$ cat config.mk
export PLATFORM = ihp-sg13g2
export DESIGN_NAME = mem_arbiter
export DESIGN_NICKNAME = d
export VERILOG_FILES = /design/src/rtl/mem_arbiter.sv
export SDC_FILE = /design/constraint.sdc
export NUM_CORES = 1
export LEC_CHECK = 0
export BUFFER_PORTS_ARGS = -buffer_cell sg13g2_buf_4
export CAP_MARGIN = 20
export CORE_MARGIN = 35
export CORE_UTILIZATION = 40
export DETAILED_ROUTE_END_ITERATION = 10
export PLACE_DENSITY = 0.78
export SETUP_SLACK_MARGIN = 0.15
export SYNTH_ARGS = -nofsm -noshare
export SYNTH_HDL_FRONTEND = slang
export SYNTH_SLANG_ARGS = --single-unit
$ cat constraint.sdc
create_clock -name clk -period 1.1 [get_ports clk]
set_input_delay 0.22 -clock clk [delete_from_list [all_inputs] [get_ports clk]]
set_output_delay 0.22 -clock clk [all_outputs]
set_load 0.02 [all_outputs]
$ cat src/rtl/mem_arbiter.sv
// Two-port memory arbiter: instruction fetch and data ports share one memory bus.
// Data wins ties, with a burst limit so fetches cannot starve; stalled accesses time out.
module mem_arbiter #(
  parameter int TIMEOUT  = 255,
  parameter int DM_BURST = 2
) (
  input  logic        clk,
  input  logic        rst,
  input  logic        if_req,
  input  logic [31:0] if_addr,
  output logic [31:0] if_rdata,
  output logic        if_done,
  input  logic        dm_req,
  input  logic        dm_we,
  input  logic [31:0] dm_addr,
  input  logic [31:0] dm_wdata,
  output logic [31:0] dm_rdata,
  output logic        dm_done,
  output logic        mem_req,
  output logic        mem_we,
  output logic [31:0] mem_addr,
  output logic [31:0] mem_wdata,
  input  logic [31:0] mem_rdata,
  input  logic        mem_ready,
  output logic        err
);

  // state  | meaning
  // IDLE   | no access in flight, arbitrating incoming requests
  // IF_ACC | fetch access on the memory bus, waiting for mem_ready or timeout
  // DM_ACC | data access on the memory bus, waiting for mem_ready or timeout
  // RESP   | done (and err on timeout) pulsed to the grantee for one cycle
  localparam logic [1:0] IDLE   = 2'd0;
  localparam logic [1:0] IF_ACC = 2'd1;
  localparam logic [1:0] DM_ACC = 2'd2;
  localparam logic [1:0] RESP   = 2'd3;

  logic [1:0] state;
  logic [1:0] burst_cnt;
  logic [7:0] tmo_cnt;
  logic       grant_dm;
  logic       tmo_hit;
  logic       finish;

  // Data is preferred unless it has already taken DM_BURST grants past a waiting fetch.
  assign grant_dm = dm_req && !(if_req && (burst_cnt == 2'(DM_BURST)));
  assign tmo_hit  = (tmo_cnt == 8'(TIMEOUT - 1));
  assign finish   = mem_ready || tmo_hit;

  always_ff @(posedge clk or negedge rst) begin
    if (!rst) begin
      state     <= IDLE;
      burst_cnt <= 2'd0;
      tmo_cnt   <= 8'd0;
      mem_req   <= 1'b0;
      mem_we    <= 1'b0;
      mem_addr  <= 32'd0;
      mem_wdata <= 32'd0;
      if_rdata  <= 32'd0;
      dm_rdata  <= 32'd0;
      if_done   <= 1'b0;
      dm_done   <= 1'b0;
      err       <= 1'b0;
    end else begin
      if_done <= 1'b0;
      dm_done <= 1'b0;
      err     <= 1'b0;
      case (state)
        IDLE: begin
          if (!if_req) burst_cnt <= 2'd0;
          if (grant_dm) begin
            state     <= DM_ACC;
            mem_req   <= 1'b1;
            mem_we    <= dm_we;
            mem_addr  <= dm_addr;
            mem_wdata <= dm_wdata;
            tmo_cnt   <= 8'd0;
            if (if_req && burst_cnt != 2'd3) burst_cnt <= burst_cnt + 2'd1;
          end else if (if_req) begin
            state     <= IF_ACC;
            mem_req   <= 1'b1;
            mem_we    <= 1'b0;
            mem_addr  <= if_addr;
            mem_wdata <= 32'd0;
            tmo_cnt   <= 8'd0;
            burst_cnt <= 2'd0;
          end
        end
        IF_ACC, DM_ACC: begin
          if (!mem_ready) tmo_cnt <= tmo_cnt + 8'd1;
          if (finish) begin
            // A ready on the timeout cycle still counts as a normal completion.
            mem_req <= 1'b0;
            state   <= RESP;
            err     <= !mem_ready;
            if (state == IF_ACC) begin
              if_done  <= 1'b1;
              if_rdata <= mem_ready ? mem_rdata : 32'd0;
            end else begin
              dm_done <= 1'b1;
              if (!mem_ready)   dm_rdata <= 32'd0;
              else if (!mem_we) dm_rdata <= mem_rdata;
            end
          end
        end
        RESP:    state <= IDLE;
        default: state <= IDLE;
      endcase
    end
  end

endmodule
==> results of run 1 <==
critical path: stages, from the launching register on:
cell and delay, ns:
dfrbpq_1 0.18, nand3_1 0.14, nor4_2 0.22, o21ai_1 0.12, buf_8 0.13, buf_2 0.09
a21o_1 0.11
cell families after synthesis:
logic type	share of synthesized area, %
multiplexers	9.81
buffers and inverters	5.58
flip-flops	59.1
AO/OA/AOI/OAI	13.8
AND/OR/NAND/NOR	11.7
flip-flops by register name (all words and copies together) (netlist names):
register and count:
dm_done 1, mem_req 1, tmo_cnt 8, mem_wdata 32, state 2, if_done 1
dm_rdata 32, mem_addr 32, err 1, burst_cnt 2, mem_we 1, if_rdata 32
path summary, 6_finish.rpt:
kind / startpoint / endpoint / slack, ns / cells past startpoint
min in group asynchronous: rst / dm_rdata[5]$_DFFE_PN0P_ / 0.16 / 2
setup reg to reg: tmo_cnt[2]$_DFFE_PN0P_ / if_rdata[18]$_DFFE_PN0P_ / -0.007 / 6
setup / recovery: tmo_cnt[2]$_DFFE_PN0P_ / if_rdata[18]$_DFFE_PN0P_ / -0.007 / 6
max in group asynchronous: rst / mem_addr[8]$_DFFE_PN0P_ / 0.43 / 4
hold reg to reg: mem_wdata[21]$_DFFE_PN0P_ / mem_wdata[21]$_DFFE_PN0P_ / 0.28 / 2
hold / removal: dm_wdata[29] / mem_wdata[29]$_DFFE_PN0P_ / 0.02 / 3
power breakdown:
part / switching (uW) / internal (uW)
sequential: 1140 / 10600
clock: 1890 / 4350
combinational: 4650 / 6150
routing by layer:
layer / track usage [%] / up-vias / part of all wire, %
Metal1: - / 3129 / -
Metal2: 19.9 / 2874 / 55
Metal3: 12.6 / 126 / 43
Metal4: 0.0734 / 0 / 1.8
Metal5: 0 / - / 0
per-stage QoR:
step / setup slack (ns) / instance area [um2] / util, %
final: -0.00732 / 20200 / 68.7
after detailed placement: -0.0374 / 16700 / 56.5
after global routing: -0.0670 / 20200 / 68.7
after CTS: -0.00104 / 19200 / 65.0
after global placement: 0.00156 / 16700 / 56.5
after floorplan: 0.0559 / 12100 / -
placed cells by master (no fill, tap or decap), types with 39 or more instances in the layout:
cell      instances
buf_4           227
dfrbpq_1        109
buf_8           107
o21ai_1          80
nand2_1          67
mux2_1           65
buf_1            65
a21o_1           64
inv_1            55
nand2_2          39
area by class of cell:
type / instances / area share, %
clock buffers: 49 / 7.43
inverters: 40 / 1.08
repair buffers: 434 / 33.8
flip-flops and latches: 145 / 35.4
clock inverters: 15 / 0.403
multi-input cells: 393 / 21.9
cell usage after synthesis:
| cell | number |
|---|---|
| buf_4 | 5 |
| nand2_1 | 106 |
| buf_8 | 3 |
| nor4_1 | 1 |
| inv_1 | 40 |
| or3_2 | 1 |
| buf_1 | 19 |
| or2_2 | 2 |
| nand3_1 | 5 |
| nand2b_1 | 4 |
| a22oi_1 | 2 |
| a21oi_2 | 1 |
| buf_2 | 19 |
| nor2b_1 | 4 |
| or3_1 | 4 |
| nand3b_1 | 3 |
| nor3_1 | 33 |
| nor2_1 | 3 |
| mux2_1 | 65 |
| nor4_2 | 1 |
| dfrbpq_1 | 145 |
| nand4_1 | 2 |
| a21o_1 | 64 |
| and2_1 | 1 |
| o21ai_1 | 80 |
| a21oi_1 | 10 |
| or2_1 | 1 |
timing repair:
| action | 4_1_cts | 5_1_grt |
|---|---|---|
| setup endpoints to repair | 147 | 191 |
| pin swaps | 44 | 78 |
| setup buffers | 21 | 13 |
| endpoints found under the hold margin | 16 | 2 |
| gates resized for setup | 65 | 141 |
| hold buffers | 16 | 2 |
==> impl_metrics.json, run 1 <==
{
  "portBuffers": 266,
  "ys_top_cells_by_area": "dfrbpq_1 59%, mux2_1 9.8%, a21o_1 6.8%",
  "leakagePower_uw": 0.818,
  "nets": 1197,
  "grt-ovfl-total": 0,
  "violations": "max-fanout violations, negative setup slack",
  "wl_per_cell_um": 34.4,
  "grt_setup_unrepaired": "true",
  "fin_skew_ns": 0.00569,
  "drv_fanout": 1,
  "cts_tree": "done",
  "yosysTopAreaCellShare_pct": 59.1,
  "p_per_area_nw_per_um2": 1420,
  "cp-start-kind": "flip-flop",
  "hpwl_um": 28700,
  "cp_max_fo": 7,
  "dieHeight_um": 243,
  "synth_top_cell_by_area": "dfrbpq_1",
  "wl_metal3_um": 15900,
  "synth_area_per_cell_um2": 19.3,
  "die_w_um": 243,
  "vias": 6129,
  "grt_max_degree": 17,
  "initial_core_util_pct": 40.8,
  "min_path_type": "in2reg",
  "crit_arrival_ns": 1.36,
  "syn-num-nets": 758,
  "taps": 0,
  "multi_input_area_um2": 4430,
  "drv_cap": 0,
  "clkTransAtPathRegs_ns": 0.03,
  "drt_wl_total_um": 37000,
  "cp-end-kind": "flip-flop",
  "num_rows": 45,
  "drc": 0,
  "finalNonFillerCells": 1076,
  "cts_max_level": 5,
  "fmax_mhz": 903,
  "drtAntennaViolNets": 0,
  "ir_drop_mv": 20.3,
  "total_power_uw": 28800,
  "slew_violations": 0,
  "setup_slack_ns": -0.00732,
  "antenna_cells": 0,
  "drive_gt1_share_pct": 45.3,
  "register_area_um2": 7170,
  "cts_root_buffer": "buf_8",
  "antenna_found_initial": 0,
  "clk_latency_ns": 0.37,
  "slew_headroom_pct": 91.0,
  "wl_metal2_um": 20400,
  "grt_pass1_vias": 6455,
  "critPathKind": "reg2reg",
  "finalSetupTns_ns": -0.0130,
  "gp_congestion": 0.587,
  "synth_warnings": 1,
  "fp.coreArea_um2": 29500,
  "cp.required_ns": 1.35,
  "holdWs_ns": 0.0205,
  "syn_to_final_growth_pct": 68.3,
  "pin_count": 267,
  "final-setup-viol-count": 3,
  "tightestPinTransition_ns": 0.226,
  "netlist_area_um2": 12000,
  "clock_path_buffers": 3,
  "synth_seq_cells": 145,
  "dr.pass1.iters": 4,
  "n_fill_cell": 1272,
  "cts_buffers": 49,
  "die_area_um2": 59200,
  "hold_viol": 0,
  "clock-sinks": 145,
  "ys_types": 27,
  "outcome": "finished, violations left",
  "wl_metal4_um": 666,
  "dp.cells": 960,
  "post-route-min-period_ns": 1.11,
  "synthCells": 624,
  "grtUsageTotal_pct": 7.93,
  "initialDrtViolationCount": 279,
  "grt_pass1_wl_um": 51300,
  "fin_crit_sh_pct": 101,
  "vias_per_cell": 5.70,
  "ys_seq_area_share_pct": 59.1
}
(Power assumes the default switching activity.)
==> run 2, diff against run 1 <==
--- a/config.mk
+++ b/config.mk
@@ -11,7 +11,7 @@
 export CORE_UTILIZATION = 40
 export DETAILED_ROUTE_END_ITERATION = 10
 export PLACE_DENSITY = 0.78
-export SETUP_SLACK_MARGIN = 0.15
+export SETUP_SLACK_MARGIN = 0.4
 export SYNTH_ARGS = -nofsm -noshare
 export SYNTH_HDL_FRONTEND = slang
 export SYNTH_SLANG_ARGS = --single-unit
==> run 2 against run 1 <==
The run still ends with max-fanout violations, negative setup slack unresolved. Setup slack worse by 0.11 ns. Largest cell class is now non-clock buffers. Critical path depth stayed put. Utilization is 7.3 points higher. Via count is 15% higher. First-iteration DRC count is 66% higher. Final cell count is 12% higher. Critical endpoint is now if_rdata[5]$_DFFE_PN0P_. Die area stayed put. Cell area is 11% higher. Sequential cell count stayed put. Clock skew is 0.0025 ns higher. Fmax is 9.0% lower. Sequential share of layout area is 2.6 points lower.
==> impl_metrics.json, run 2 (synthesized netlist as in run 1, its figures left out) <==
{
  "outcome": "finished, violations left",
  "violations": "max-fanout violations, negative setup slack",
  "cp-start-kind": "flip-flop",
  "path_buf_inv": 2,
  "crit_arrival_ns": 1.47,
  "post-route-min-period_ns": 1.22,
  "final_cell_mix": "201 x buf_8, 201 x buf_1, 142 x buf_4",
  "final_area_um2": 22400,
  "hpwl_um": 29800,
  "drive_gt1_share_pct": 50.4,
  "grt_setup_unrepaired": "true",
  "cts_buffers": 49,
  "tightestPinTransition_ns": 0.249,
  "multi_input_area_um2": 4510,
  "grt_pass1_wl_um": 59200,
  "gp_congestion": 0.597,
  "taps": 0,
  "min_path_type": "in2reg",
  "grt_max_degree": 17,
  "fin_crit_sh_pct": 111,
  "grtUsageTotal_pct": 9.19,
  "n_fill_cell": 1090,
  "initial_core_util_pct": 40.8,
  "vias_per_cell": 5.83,
  "clkTransAtPathRegs_ns": 0.03,
  "pin_count": 267,
  "slew_headroom_pct": 90.1,
  "total_power_uw": 32300,
  "slowest_delay_ns": 0.23,
  "syn_to_final_growth_pct": 86.3,
  "cp_max_fo": 6,
  "register_area_um2": 7350,
  "vias": 7053,
  "nets": 1330,
  "die_w_um": 243,
  "ir_drop_mv": 23.7,
  "fp.coreArea_um2": 29500,
  "die_area_um2": 59200,
  "fmax_mhz": 822,
  "drv_fanout": 1,
  "num_rows": 45,
  "fin_skew_ns": 0.00818,
  "p_per_area_nw_per_um2": 1440,
  "cpMostUsedCell": "buf_4",
  "drtAntennaViolNets": 0,
  "clock-sinks": 145,
  "holdWs_ns": 0.0144,
  "dr.pass1.iters": 5,
  "drv_cap": 0,
  "critPathKind": "reg2reg",
  "drc": 0,
  "wl_metal3_um": 16500,
  "cts_tree": "done",
  "dieHeight_um": 243,
  "wl_metal2_um": 25400,
  "cts_max_level": 5,
  "wl_metal4_um": 1860,
  "path_cells": "nand3_1, nor4_2, o21ai_1, buf_4, buf_4, a21o_1",
  "cp_top_family": "simple AND/OR/NAND/NOR gates",
  "grt_pass1_vias": 6902,
  "antenna_found_initial": 0,
  "cp.required_ns": 1.35,
  "final-setup-viol-count": 66,
  "dp.cells": 955,
  "initialDrtViolationCount": 464,
  "cp-end-kind": "flip-flop",
  "postPlaceCellArea_um2": 17000,
  "setup_slack_ns": -0.117,
  "antenna_cells": 0,
  "leakagePower_uw": 0.746,
  "drt_wl_total_um": 43800,
  "portBuffers": 266,
  "hold_viol": 0,
  "clk_latency_ns": 0.37,
  "slew_violations": 0,
  "finalNonFillerCells": 1209,
  "wl_per_cell_um": 36.2,
  "clock_path_buffers": 3,
  "grt-ovfl-total": 0,
  "crit_path_top_delay_cell": "nor4_2",
  "cts_root_buffer": "buf_8"
}
run 2: cell count changes in the layout (fill, tap and decap cells not counted), sizes merged:
cell / change
dlygate4sd3: -5
buf: +138
run 2: final timing paths:
path,start,endpoint,slack (ns),depth (start not counted)
hold reg to reg,mem_wdata[7]$_DFFE_PN0P_,mem_wdata[7]$_DFFE_PN0P_,0.30,2
hold / removal,dm_wdata[23],mem_wdata[23]$_DFFE_PN0P_,0.01,3
setup / recovery,tmo_cnt[1]$_DFFE_PN0P_,if_rdata[5]$_DFFE_PN0P_,-0.12,6
max in group asynchronous,rst,dm_rdata[30]$_DFFE_PN0P_,0.61,3
setup reg to reg,tmo_cnt[1]$_DFFE_PN0P_,if_rdata[5]$_DFFE_PN0P_,-0.12,6
min in group asynchronous,rst,mem_addr[27]$_DFFE_PN0P_,0.17,2
run 2: per-layer routing:
metal,track usage [%],part of all wire (%)
Metal4,0.0660,4.2
Metal5,0,0
Metal3,12.3,38
Metal2,25.9,58
run 2: final cells by class:
class                      instances  area share (%)
clock buffer                      49            6.71
clock inverter                    15           0.364
inverter                          40           0.972
multi-input combinational        393            20.1
sequential                       145            32.8
timing repair buffer             567            39.0
run 2: power breakdown:
part | internal [uW] | switching, uW
Combinational | 8290 | 5500
Clock | 4350 | 2000
Sequential | 10900 | 1300
run 2: through the flow:
stage / util [%] / TNS (ns) / setup WS [ns]
CTS: 73.0 / -0.716 / -0.0478
detailed placement: 57.7 / -0.698 / -0.0387
finish: 76.0 / -4.34 / -0.117
floorplan: - / 0 / 0.0564
global route: 76.0 / -8.02 / -0.165
global placement: 57.7 / -0.118 / -0.0110
run 2: worst register-to-register path, stage delays in order (launching register included):
cell and delay (ns):
dfrbpq_2 0.19, nand3_1 0.16, nor4_2 0.23, o21ai_1 0.18, buf_4 0.13, buf_4 0.09
a21o_1 0.12
run 2: timing repair:
action                     CTS  global route
hold buffers                 2            11
setup endpoints to repair  277           278
gates resized for setup    319            33
pin swaps                   79            36
hold endpoints to repair     2            11
setup buffers              118            59
